--- config.mk ---
export PLATFORM = asap7
export DESIGN_NAME = four_to_ten_driver
export DESIGN_NICKNAME = d
export VERILOG_FILES = /design/src/rtl/four_to_ten_pkg.sv /design/src/rtl/code_to_onehot.sv /design/src/rtl/four_to_ten_driver.sv
export SDC_FILE = /design/constraint.sdc
export NUM_CORES = 1
export LEC_CHECK = 0
export ABC_AREA = 1
export BUFFER_PORTS_ARGS = -buffer_cell BUFx2_ASAP7_75t_R
export CORE_MARGIN = 1
export CORE_UTILIZATION = 35
export CORNER = TC
export CTS_CLUSTER_DIAMETER = 40
export CTS_CLUSTER_SIZE = 20
export DETAILED_ROUTE_END_ITERATION = 10
export PLACE_DENSITY = 0.59
export SLEW_MARGIN = 30
export SYNTH_ARGS = -nofsm -noshare
export SYNTH_HDL_FRONTEND = slang
export SYNTH_SLANG_ARGS = --single-unit
--- constraint.sdc ---
# times in ps, capacitances in fF
create_clock -name clk -period 298 [get_ports clk]
set_input_delay 44.7 -clock clk [delete_from_list [all_inputs] [get_ports clk]]
set_output_delay 44.7 -clock clk [all_outputs]
set_load 0.5 [all_outputs]
--- src/rtl/four_to_ten_pkg.sv ---
// rtl/four_to_ten_pkg.sv - shared widths, marker code and state encoding for the 4-to-10 driver and its encoder
package four_to_ten_pkg;

    localparam int         OUT_W_DEF    = 10;
    localparam int         CODE_W_DEF   = 4;
    localparam logic [3:0] CODE_INVALID = 4'b1111;

    typedef enum logic [1:0] {
        IDLE  = 2'd0,
        DRIVE = 2'd1,
        GAP   = 2'd2
    } state_t;

endpackage

--- src/rtl/code_to_onehot.sv ---
// rtl/code_to_onehot.sv - combinational decode of a 1-based code into a one-hot line plus a code_ok flag
module code_to_onehot
    import four_to_ten_pkg::*;
#(
    parameter int OUT_W  = OUT_W_DEF,
    parameter int CODE_W = CODE_W_DEF
) (
    input  logic [CODE_W-1:0] code,
    output logic [OUT_W-1:0]  onehot,
    output logic              code_ok
);

    // Equality per line: an X or out-of-range code matches nothing and decodes as invalid.
    always_comb begin
        onehot  = '0;
        code_ok = 1'b0;
        for (int i = 0; i < OUT_W; i++) begin
            if (code == CODE_W'(i + 1)) begin
                onehot[i] = 1'b1;
                code_ok   = 1'b1;
            end
        end
    end

endmodule

--- src/rtl/four_to_ten_driver.sv ---
// rtl/four_to_ten_driver.sv - handshaked code-to-one-hot driver with timed hold, break-before-make gap and error count
module four_to_ten_driver
    import four_to_ten_pkg::*;
#(
    parameter int OUT_W       = OUT_W_DEF,
    parameter int CODE_W      = CODE_W_DEF,
    parameter int HOLD_CYCLES = 4,
    parameter int ERR_CNT_W   = 8
) (
    input  logic                 clk,
    input  logic                 rst,
    input  logic                 in_valid,
    output logic                 in_ready,
    input  logic [CODE_W-1:0]    in_code,
    output logic [OUT_W-1:0]     out_onehot,
    output logic                 out_active,
    output logic                 out_done,
    output logic                 err_pulse,
    output logic [ERR_CNT_W-1:0] err_count
);

    localparam int               CNT_W     = $clog2(HOLD_CYCLES + 1);
    localparam logic [CNT_W-1:0] HOLD_LOAD = CNT_W'(HOLD_CYCLES - 1);

    state_t                 state_q;
    logic [CNT_W-1:0]       hold_q;
    logic [OUT_W-1:0]       onehot_q;
    logic                   ready_q;
    logic                   active_q;
    logic                   done_q;
    logic                   err_q;
    logic [ERR_CNT_W-1:0]   err_cnt_q;
    logic [ERR_CNT_W-1:0]   err_cnt_d;
    logic [OUT_W-1:0]       dec_onehot;
    logic                   dec_ok;
    logic                   accept;

    code_to_onehot #(
        .OUT_W  (OUT_W),
        .CODE_W (CODE_W)
    ) u_dec (
        .code    (in_code),
        .onehot  (dec_onehot),
        .code_ok (dec_ok)
    );

    assign accept    = in_valid & ready_q;
    assign err_cnt_d = (&err_cnt_q) ? err_cnt_q : err_cnt_q + ERR_CNT_W'(1);

    always_ff @(posedge clk) begin
        if (rst) begin
            state_q   <= IDLE;
            hold_q    <= '0;
            onehot_q  <= '0;
            ready_q   <= 1'b1;
            active_q  <= 1'b0;
            done_q    <= 1'b0;
            err_q     <= 1'b0;
            err_cnt_q <= '0;
        end else begin
            done_q <= 1'b0;
            err_q  <= 1'b0;
            case (state_q)
                IDLE: begin
                    if (accept) begin
                        if (dec_ok) begin
                            state_q  <= DRIVE;
                            onehot_q <= dec_onehot;
                            hold_q   <= HOLD_LOAD;
                            ready_q  <= 1'b0;
                            active_q <= 1'b1;
                        end else begin
                            err_q     <= 1'b1;
                            err_cnt_q <= err_cnt_d;
                        end
                    end
                end
                DRIVE: begin
                    if (hold_q != '0) begin
                        hold_q <= hold_q - CNT_W'(1);
                    end else begin
                        state_q  <= GAP;
                        onehot_q <= '0;
                        active_q <= 1'b0;
                        done_q   <= 1'b1;
                    end
                end
                GAP: begin
                    state_q <= IDLE;
                    ready_q <= 1'b1;
                end
                default: begin
                    state_q  <= IDLE;
                    onehot_q <= '0;
                    active_q <= 1'b0;
                    ready_q  <= 1'b1;
                end
            endcase
        end
    end

    assign in_ready   = ready_q;
    assign out_onehot = onehot_q;
    assign out_active = active_q;
    assign out_done   = done_q;
    assign err_pulse  = err_q;
    assign err_count  = err_cnt_q;

endmodule

======== Word level (Yosys, flattened, before mapping) ========
Index checks and enable logic that the tools add are counted.
word-level totals
  bits in registers ....................... 27
  latch bits .............................. 0
  RAM bits ................................ 0
  memory bits (read-only) ................. 0
  bits of input ports ..................... 7
  output and inout bits ................... 22
  logic and storage cells ................. 84
  memories ................................ 0
operators by class
  add/sub/neg operators ................... 2
  multiply operators ...................... 0
  divide/modulo/power cells ............... 0
  magnitude comparators ................... 0
  equal/unequal tests ..................... 16
  shift operators ......................... 0
  multiplexer cells ....................... 40
  bitwise logic cells ..................... 7
  reduce and logical (&&, ||, !) cells .... 11
operators with widths
  cell                                                                   count
  10-bit 2-to-1 mux                                                      3
  10-bit case mux with 3 select lines                                    1
  1-bit 2-to-1 mux                                                       26
  4-bit by 3-bit equality test with 1-bit output, second input constant  4
  4-bit equality test, second input constant                             3
  4-bit AND reduction                                                    3
  3-bit 2-to-1 mux                                                       3
  8-bit by 1-bit adder with 8-bit output, second input constant          1
  4-bit by 2-bit equality test with 1-bit output, second input constant  2
  2-bit != test, second input constant                                   4
  8-bit AND reduction                                                    1
  2-bit 2-to-1 mux                                                       3
  1-bit inverter                                                         6
  3-bit case mux with 2 select lines                                     1
  3-bit AND reduction                                                    2
  4-bit by 1-bit equality test with 1-bit output, second input constant  1
  2-bit case mux with 2 select lines                                     1
  1-bit case mux with 3 select lines                                     1
  3-bit nonzero test                                                     1
  3-bit OR reduction                                                     1
  3-bit by 1-bit subtractor with 3-bit output, second input constant     1
  2-bit by 1-bit equality test with 1-bit output, second input constant  1
  2-bit equality test, second input constant                             1
  2-bit logical NOT                                                      1
  other kinds (4)                                                        4

======== Longest topological paths before layout ========
Gate-level depths: netlist of the first run.
  depth after elaboration ................. 14
  depth in mapped cells ................... 9
  mapped depth without buffers ............ 9

======== By module ========
From an unflattened synthesis of the first run, not the netlist that was laid out.
second synthesis, totals
  cell total of the unflattened synthesis .. 187
  area total of the unflattened synthesis .. 24.057 um^2
modules (own cells, without submodules)
  module              times used  cells each  area each (um^2)  seq. area each (um^2)
  four_to_ten_driver  1           165         21.535            7.873
  code_to_onehot      1           22          2.522             0.000

======== Worst setup path before layout of the first run ========
Ideal clock, no wire load.
  path kind ............................... reg-to-reg
  start point ............................. reg state_q[1]
  end point ............................... reg onehot_q[3], in the netlist out_onehot[3]
  arrival ................................. 211.4 ps
  path slack .............................. 66.2 ps
  stages on the path, launching flop included .. 8
  path through ............................ DFFHQNx1 NAND2x1 NOR2x1 NOR2x1 NAND3x2 BUFx12f AND2x4 NOR2x2
between the ends
  cells in the longest elaborated chain, start to end .. 3
ends and longest elaborated chain
  element                                                                       RTL line                  text
  from (decl)                                                                   four_to_ten_driver.sv:25  state_t state_q;
  from (signal assigned)                                                        four_to_ten_driver.sv:52  state_q <= IDLE;
  from (signal assigned)                                                        four_to_ten_driver.sv:67  state_q <= DRIVE;
  from (signal assigned)                                                        four_to_ten_driver.sv:82  state_q <= GAP;
  2-bit by 1-bit equality test with 1-bit output, or another cell as far along  four_to_ten_driver.sv:63  case (state_q)
  2-bit != test (no line) or 1-bit inverter (tied branches)                     -
  4-bit AND reduction (no line)                                                 -
  to (signal assigned)                                                          four_to_ten_driver.sv:68  onehot_q <= dec_onehot;
  to (decl)                                                                     four_to_ten_driver.sv:27  logic [OUT_W-1:0] onehot_q;
Parallel ways exist; a longest one is shown, timed or not.
A chain may end at the register's enable or synchronous reset.

======== Worst setup path in the final report of the first run ========
  start point ............................. reg state_q[0]
  end point ............................... reg onehot_q[1], in the netlist out_onehot[1]
Same word-level chain as after synthesis.

==> results of run 1 <==
-- path summary, 6_finish.rpt --
| check | depth (start not counted) | endpoint |
|---|---|---|
| max reg2reg | 7 | out_onehot[1] |
| min reg2reg | 1 | hold_q[2] |
| max | 7 | out_onehot[1] |
| min | 2 | err_count[4] |
-- power groups by stage --
stage	combinational (µW)	clock, µW	sequential, µW
finish	96.2	57.5	131
global placement	96.8	0	137
detailed placement	97.3	0	136
global route	101	62.5	132
floorplan	89.7	0	136
CTS	97.5	59.3	131
-- flip-flops by register name (all words and copies together), names as in the netlist --
register and count:
err_count 8, err_pulse 1, hold_q 3, in_ready 1, out_active 1, out_done 1, out_onehot 10, state_q 2
-- cell usage after synthesis, drive strengths merged (3+ instances only) --
| library cell | instances | area (µm²) |
|---|---|---|
| INV | 35 | 1.59 |
| DFFHQN | 27 | 7.87 |
| NOR2 | 26 | 2.97 |
| NAND2 | 17 | 1.60 |
| OAI21 | 17 | 1.98 |
| AND2 | 13 | 1.78 |
| AOI21 | 11 | 1.28 |
| BUF | 7 | 1.04 |
| AND4 | 5 | 0.569 |
| AND5 | 5 | 0.583 |
| NAND3 | 5 | 1.06 |
| XOR2 | 5 | 0.802 |
| AO21 | 4 | 0.350 |
| AND3 | 3 | 0.262 |
-- stage by stage --
stage	worst slack, ps	power (µW)
floorplan	66.2	225
global placement	49.3	233
detailed placement	47.4	234
CTS	40.5	288
global route	28.0	296
finish	42.0	285
-- area by class of cell --
cell class	count	area [µm²]	area share, %
Clock buffer	4	0.423	1.53
Inverter	35	1.59	5.76
Multi-Input combinational cell	115	13.8	49.9
Sequential cell	27	7.87	28.5
Tap cell	60	1.75	6.34
Timing Repair Buffer	29	2.19	7.92
-- cell families after synthesis --
group	Yosys count	share of synthesized area, %
AOI/OAI and AO/OA	34	16.0
buffers and inverters	42	10.8
and+or+nand+nor	76	37.5
xor gates and xnor gates	5	3.30
DFF	27	32.4
-- metal layers --
layer / share of wire, % / wire length (µm) / vias up
M5: 5.3 / 18 / 0
M4: 3.2 / 11 / 21
M3: 47 / 160 / 39
M1: - / - / 629
M2: 44 / 149 / 757
M6: 0 / 0 / 0
M7: 0 / 0 / -
==> run_results.csv, run 1 <==
group,metric,value,unit
critical_path,path_delay_family,"simple AND/OR/NAND/NOR gates",
route,detail_route.wirelength,339,µm
layout,finalInstanceArea,27.6,µm²
logic_synthesis,syn-num-nets,191,
clocking,post-cts-setup-buffers,0,
sta,clk_skew,5.07,ps
critical_path,cp_cell_sequence,"AND2x4 > OA21x2 > NOR2x1 > NAND3x2 > BUFx6f > OAI21x1 > NOR2x2",
power_and_ir_drop,leak,0.0224,µW
status,run_status,"finished, final reports clean",
grt,groute.usage.overall,4.13,%
sta,max_clock_freq,3.91,GHz
clocking,cts.htree.levels,1,
grt,grt_first_pass_wirelength,585,µm
floorplanning,die_x,10.3,µm
floorplanning,dieArea,107,µm²
critical_path,cp.required,338,ps
power_and_ir_drop,power_frac_clock,20.2,%
logic_synthesis,synth.cell_area,24.3,µm²
hold_path,hold_path.class,"input pin to register",
route,routed_via_density,5.36,
clocking,cts-resized-gates,0,
power_and_ir_drop,vdd.ir_drop.worst,2480,µV
sta,unrepaired_setup_endpoints_after_global_routing,"no",
route,vias_post_dr,1446,
layout,end_of_flow_core_utilization,41.3,%
sta,final_period_minus_worst_setup_slack,256,ps
power_and_ir_drop,power_per_cell_area,10300,nW/µm²
grt,largest_net_degree_at_the_start_of_global_routing,22,
run,max-cap-violations,0,
layout,antenna_cells_inserted,0,
clocking,cts.clk_slew.worst_paths,47,ps
placement,port_buffer_count,28,
logic_synthesis,most_common_flop_cell_mapped_by_yosys,"DFFHQNx1",
clocking,postCtsHoldBufs,0,
grt,groute.layer.m3.usage,7.37,%
grt,grt_util_m4,1.01,%
clocking,cts_root_buffer,"BUFx2",
sta,fin_setup_tns,0,ps
power_and_ir_drop,netSwitchingFraction,32.2,%
placement,place.detailed.instances,266,
layout,layout-area-overhead-vs-synth,13.7,%
clocking,cts.sinks,27,
critical_path,path_class,"register to register",
logic_synthesis,yosys_register_bits,27,
critical_path,ff2ff_setup_slack,42,ps
logic_synthesis,synth-warning-count,1,
critical_path,critical_path.slowest_cell,"DFFHQNx1",
placement,dpl-instance-area,27.2,µm²
logic_synthesis,synth-seq-area-share,32.4,%
route,drtPass1Iterations,2,
critical_path,critical_path.reg2reg.startpoint,"state_q[0]",
floorplanning,top_level_ports,29,
critical_path,critical_path_buf_inv_count,1,
floorplanning,dieHeight,10.3,µm
sta,final-max-slew-violation-count,0,
route,wire_per_inst,1.26,µm
power_and_ir_drop,seq_power_share,46.1,%
power_and_ir_drop,comb_power_share,33.8,%
critical_path,worst_setup_path_startpoint,"state_q[0]",
sta,hold-worst-slack,16.8,ps
critical_path,setup.worst_path.start_class,"register",
layout,fraction_of_final_layout_cells_with_drive_strength_greater_than_1,36.7,%
sta,final_min_period_over_clock_period,85.9,%
logic_synthesis,netlist_instances,184,
clocking,numCtsBuffers,3,
grt,grt_use_m2,9.62,%
grt,gr-total-overflow,0,
route,ant_nets,0,
grt,grt_most_used_layer,"M2",
critical_path,critPathArrivalTime,296,ps
critical_path,timing.critical_path.fanout_max,21,
power_and_ir_drop,power_switching,91.7,µW
route,initial_detailed_routing_violation_count,12,
logic_synthesis,synth_async_sr_flop_share,0,%
clocking,tritoncts,"done",
floorplanning,core_box_area,66.9,µm²
placement,hpwl,271,µm
floorplanning,start_util,36.3,%
clocking,max-clock-path-buffers,2,
grt,via_count_of_the_first_global_routing_pass,1374,
layout,layout_common_cells,"INVx1, BUFx2, DFFHQNx1",
critical_path,crit_path_max_incr_delay,76,ps
sta,setup_viol_count_final,0,
hold_path,min-delay-start,"rst",
route,drc,0,
sta,worstMarginPinSlew,109,ps
clocking,clock_latency_of_the_later_clocked_register_in_the_worst_skew_pair,52,ps
logic_synthesis,synthesized_area_per_cell,0.132,µm²
layout,total_of_fill_cells_in_the_finished_design,360,
critical_path,critPathCaptureType,"register",
power_and_ir_drop,p_int,193,µW
sta,slew_headroom,66.0,%
layout,nets,218,
floorplanning,fp-row-count,30,
logic_synthesis,synth.lib_cells_used.distinct,26,
sta,hold_viol_final,0,
placement,place.gp.congestion,0.496,
layout,instances_no_fill,270,
Note: power is estimated with default switching activity, not from simulation.
==> run 2, diff against run 1 <==
- PLACE_DENSITY: 0.59 -> not set
- PLACE_DENSITY_LB_ADDON: not set -> 0.2
==> run 2 against run 1 <==
Global-route usage rose by 0.26 points. First-iteration DRC count grew 25%. Worst setup slack lost 4.1 ps. Highest routed layer unchanged. Cell count is 0.74% higher. Power up 0.29%. Flip-flop and latch count unchanged. Critical endpoint is now out_onehot[6]. Non-clock buffer count increased by 2. Worst hold slack better by 9.7 ps. Sequential share of layout area shrank 0.12 points. Clock power about the same. Combinational power grew 1%.
==> run_results.csv, run 2 (synthesis gave the netlist of run 1 again) <==
group,metric,value,unit
floorplanning,die_x,10.3,µm
placement,port_buffer_count,28,
route,detail_route.wirelength,354,µm
critical_path,critPathCaptureType,"register",
sta,slew_headroom,65.9,%
floorplanning,fp-row-count,30,
route,wire_per_inst,1.30,µm
clocking,cts-resized-gates,0,
critical_path,setup.worst_path.start_class,"register",
power_and_ir_drop,vdd.ir_drop.worst,2110,µV
grt,grt_most_used_layer,"M2",
critical_path,critical_path.reg2reg.startpoint,"hold_q[1]",
power_and_ir_drop,total_power,286,µW
grt,grt_first_pass_wirelength,620,µm
grt,grt_use_m2,10.7,%
sta,final_period_minus_worst_setup_slack,260,ps
placement,place_worst_setup_slack,39.7,ps
run,max-cap-violations,0,
route,initial_detailed_routing_violation_count,15,
floorplanning,core_box_area,66.9,µm²
critical_path,ff2ff_setup_slack,38,ps
sta,final_critical_path_setup_slack,37.9,ps
sta,setup_viol_count_final,0,
clocking,tritoncts,"done",
grt,gr-total-overflow,0,
route,vias_post_dr,1467,
critical_path,timing.critical_path.fanout_max,14,
power_and_ir_drop,seq_power_share,45.9,%
sta,worstMarginPinSlew,109,ps
layout,layout-area-overhead-vs-synth,14.2,%
sta,hold-worst-slack,26.5,ps
clocking,cts.sinks,27,
power_and_ir_drop,leak,0.0225,µW
floorplanning,top_level_ports,29,
route,drc,0,
hold_path,min-delay-start,"rst",
clocking,cts.htree.levels,1,
clocking,post-cts-setup-buffers,0,
power_and_ir_drop,comb_power_share,34.0,%
layout,antenna_cells_inserted,0,
layout,nets,220,
placement,place.gp.congestion,0.511,
floorplanning,start_util,36.3,%
layout,largest_register_ffs,10,
hold_path,min_path_cells,3,
layout,layout_common_cells,"INVx1, BUFx2, DFFHQNx1",
critical_path,critPathArrivalTime,299,ps
sta,unrepaired_setup_endpoints_after_global_routing,"no",
sta,hold_viol_final,0,
sta,max_clock_freq,3.84,GHz
power_and_ir_drop,netSwitchingFraction,32.2,%
clocking,cts.clk_slew.worst_paths,48,ps
critical_path,r2r_end,"out_onehot[6]",
sta,clk_skew,5.43,ps
power_and_ir_drop,power_frac_clock,20.1,%
sta,final_min_period_over_clock_period,87.3,%
power_and_ir_drop,power_per_cell_area,10300,nW/µm²
power_and_ir_drop,p_int,194,µW
clocking,numCtsBuffers,3,
grt,via_count_of_the_first_global_routing_pass,1419,
route,drtPass1Iterations,2,
route,ant_nets,0,
status,run_status,"finished, final reports clean",
placement,hpwl,278,µm
clocking,clock_latency_of_the_later_clocked_register_in_the_worst_skew_pair,52,ps
clocking,cts_root_buffer,"BUFx2",
grt,groute.layer.m3.usage,7.77,%
route,routed_via_density,5.39,
grt,groute.usage.overall,4.38,%
critical_path,length_in_cells_of_the_worst_reg_to_reg_path,7,
grt,largest_net_degree_at_the_start_of_global_routing,18,
clocking,max-clock-path-buffers,2,
hold_path,holdPathEnd,"err_count[5]",
critical_path,path_class,"register to register",
layout,total_of_fill_cells_in_the_finished_design,361,
layout,fraction_of_final_layout_cells_with_drive_strength_greater_than_1,37.3,%
critical_path,cp.required,337,ps
grt,grt_util_m4,1.35,%
sta,fin_setup_tns,0,ps
hold_path,hold_path.class,"input pin to register",
floorplanning,dieHeight,10.3,µm
power_and_ir_drop,power_switching,92.1,µW
clocking,postCtsHoldBufs,0,
floorplanning,dieArea,107,µm²
sta,final-max-slew-violation-count,0,
-- run 2: power groups by stage --
stage	sequential [µW]	combinational [µW]	clock (µW)
after floorplan	136	89.7	0
after CTS	131	98.3	59.7
after detailed placement	136	98.0	0
after global routing	132	102	62.7
final	131	97.2	57.4
after global placement	137	97.9	0
-- run 2: per-stage QoR --
step | std cells | util, % | cell area [µm²]
CTS | 272 | 41.4 | 27.7
floorplan | 184 | - | 24.3
global placement | 268 | 40.8 | 27.3
finish | 272 | 41.4 | 27.7
global route | 272 | 41.4 | 27.7
detailed placement | 268 | 40.8 | 27.3
-- run 2: per-layer routing --
layer | routed length (µm) | share of wire (%) | vias up
M5 | 13 | 3.7 | 0
M6 | 0 | 0 | 0
M4 | 18 | 5.1 | 20
M2 | 162 | 46 | 761
M3 | 160 | 45 | 53
M7 | 0 | 0 | -
M1 | - | - | 633
-- run 2: critical path, stage by stage, from the launching register on --
cell and delay [ps]:
DFFHQNx1 75, AND3x1 41, NOR2x1 19, NOR2x1 22
NAND3x2 12, BUFx3 35, AND2x4 30, NOR2x2 9
-- run 2: worst max-delay path by stage --
stage,start,endpoint,slack [ps],cells after the start
after floorplan,state_q[1],out_onehot[3],66,7
after detailed placement,state_q[0],out_onehot[4],40,7
after CTS,state_q[0],out_onehot[1],37,7
after global routing,state_q[0],out_onehot[2],26,7
final,hold_q[1],out_onehot[6],38,7
after global placement,state_q[0],out_onehot[6],41,7
-- run 2: layout make-up --
| class | count | area [µm²] | share of cell area (%) |
|---|---|---|---|
| well taps | 60 | 1.75 | 6.31 |
| multi-input cells | 115 | 13.8 | 49.7 |
| clock buffers | 4 | 0.423 | 1.52 |
| flip-flops and latches | 27 | 7.87 | 28.4 |
| inverters | 35 | 1.59 | 5.73 |
| repair buffers | 31 | 2.30 | 8.31 |
==> run 3, diff against run 2 <==
- clock period: 298 -> 270 ps (I/O delays scaled with it)
==> run 3 against run 2 <==
Register-to-register slack worse by 20 ps. Clock skew up 0.71 ps. Sequential share of layout area shrank 0.15 points. Maximum frequency up 3.1%. Core utilization is 0.22 points higher. Combinational power is 12% higher. Critical endpoint is now err_count[4].
==> run_results.csv, run 3 (synthesis gave the netlist of run 1 again) <==
group,metric,value,unit
floorplanning,top_level_ports,29,
sta,final_min_period_over_clock_period,93.4,%
clocking,tritoncts,"done",
critical_path,critical_path.slowest_cell,"DFFHQNx1",
clocking,post-cts-setup-buffers,0,
floorplanning,start_util,36.3,%
critical_path,critical_path_buf_inv_count,1,
clocking,cts-resized-gates,0,
grt,grt_first_pass_wirelength,607,µm
layout,antenna_cells_inserted,0,
layout,layout_common_cells,"INVx1, BUFx2, DFFHQNx1",
critical_path,critPathArrivalTime,291,ps
critical_path,critical_path.reg2reg.startpoint,"state_q[0]",
route,dr_wl_m4,13,µm
layout,total_of_fill_cells_in_the_finished_design,363,
critical_path,ff2ff_setup_slack,18,ps
clocking,clock_latency_of_the_later_clocked_register_in_the_worst_skew_pair,53,ps
layout,nets,221,
sta,fin_setup_tns,0,ps
grt,groute.usage.overall,4.32,%
sta,final-max-slew-violation-count,0,
layout,fraction_of_final_layout_cells_with_drive_strength_greater_than_1,37.6,%
placement,place_worst_setup_slack,18.1,ps
sta,max_clock_freq,3.96,GHz
floorplanning,dieHeight,10.3,µm
clocking,numCtsBuffers,3,
floorplanning,fp-row-count,30,
critical_path,r2r_end,"err_count[4]",
hold_path,hold_path.class,"input pin to register",
clocking,cts.htree.levels,1,
sta,worstMarginPinSlew,109,ps
critical_path,path_class,"register to register",
critical_path,crit_cells,7,
placement,hpwl,283,µm
sta,unrepaired_setup_endpoints_after_global_routing,"no",
power_and_ir_drop,power_per_cell_area,11400,nW/µm²
layout,end_of_flow_core_utilization,41.7,%
critical_path,setup.worst_path.start_class,"register",
layout,finalInstanceArea,27.9,µm²
sta,clk_skew,6.14,ps
route,wire_per_inst,1.32,µm
clocking,cts.clk_slew.worst_paths,51,ps
sta,slew_headroom,66.1,%
status,run_status,"finished, final reports clean",
placement,place.detailed.instances,269,
clocking,max-clock-path-buffers,2,
placement,port_buffer_count,28,
run,max-cap-violations,0,
clocking,cts.sinks,27,
route,initial_detailed_routing_violation_count,13,
floorplanning,core_box_area,66.9,µm²
critical_path,worst_setup_path_startpoint,"state_q[0]",
sta,final_period_minus_worst_setup_slack,252,ps
layout,largest_register_ffs,10,
placement,dpl-instance-area,27.5,µm²
power_and_ir_drop,vdd.ir_drop.worst,2570,µV
route,m3_wirelength,161,µm
floorplanning,die_x,10.3,µm
critical_path,crit_path_max_incr_delay,77,ps
clocking,postCtsHoldBufs,0,
route,ant_nets,0,
route,routed_via_density,5.27,
floorplanning,dieArea,107,µm²
critical_path,path_delay_family,"compound AO/OA/AOI/OAI gates",
critical_path,critPathCaptureType,"register",
placement,place.gp.congestion,0.499,
route,drtPass1Iterations,2,
critical_path,cp_cell_sequence,"AND2x4 > NAND2x2 > INVx1 > OAI21x1 > AOI21x1 > NAND2x1 > AOI21x1",
power_and_ir_drop,leak,0.0228,µW
sta,final_critical_path_setup_slack,17.8,ps
sta,hold_viol_final,0,
critical_path,worst_setup_path_end,"err_count[4]",
critical_path,timing.critical_path.fanout_max,13,
route,wl_m2,169,µm
grt,largest_net_degree_at_the_start_of_global_routing,22,
route,vias_post_dr,1438,
grt,gr-total-overflow,0,
clocking,cts_root_buffer,"BUFx2",
route,detail_route.wirelength,360,µm
route,drc,0,
grt,via_count_of_the_first_global_routing_pass,1381,
layout,layout-area-overhead-vs-synth,14.8,%
critical_path,cp_common_cell,"AOI21x1",
layout,instances_no_fill,273,
sta,setup_viol_count_final,0,
critical_path,cp.required,309,ps
critical_path,length_in_cells_of_the_worst_reg_to_reg_path,7,
run 3: cell types whose count changed in the layout (fill, tap and decap cells not counted), sizes merged:
cell / change
BUF: +1
run 3: routing by layer:
| layer | up-vias | GRT usage [%] | share of wire, % |
|---|---|---|---|
| M3 | 39 | 7.52 | 45 |
| M6 | 0 | 0 | 0 |
| M7 | - | 0 | 0 |
| M4 | 17 | 1.16 | 3.6 |
| M2 | 747 | 10.6 | 47 |
| M5 | 0 | 1.87 | 4.4 |
| M1 | 635 | - | - |
run 3: area by class of cell:
class | count | area [µm²] | area share, %
well taps | 60 | 1.75 | 6.28
multi-input cells | 115 | 13.8 | 49.5
clock buffers | 4 | 0.423 | 1.52
repair buffers | 32 | 2.45 | 8.79
flip-flops and latches | 27 | 7.87 | 28.2
inverters | 35 | 1.59 | 5.70
run 3: report_power, final:
group	total [µW]	internal [µW]	switching (µW)
Combinational	109	52.3	56.8
Sequential	144	135	8.62
Clock	64.8	27.1	37.7
Total	318	215	103
run 3: tightest hold or removal path, delay by kind of cell:
family / cells / cell delay [ps]
buffers and inverters: 2 / 42
AOI/OAI and AO/OA: 1 / 11
run 3: per-stage QoR:
step	hold WS (ps)	power [µW]
after floorplan	52.1	249
after CTS	20.2	321
after detailed placement	54.4	260
final	19.8	318
after global routing	19.9	329
after global placement	54.9	260
run 3: worst min-delay path by stage:
stage | end | slack [ps] | cells after the start | from
6_report | err_count[2] | 20 | 3 | rst
2_1_floorplan | hold_q[2] | 52 | 1 | hold_q[2]
3_3_place_gp | hold_q[2] | 55 | 1 | hold_q[2]
3_5_place_dp | hold_q[2] | 54 | 1 | hold_q[2]
5_1_grt | err_count[7] | 20 | 3 | rst
4_1_cts | err_count[2] | 20 | 3 | rst
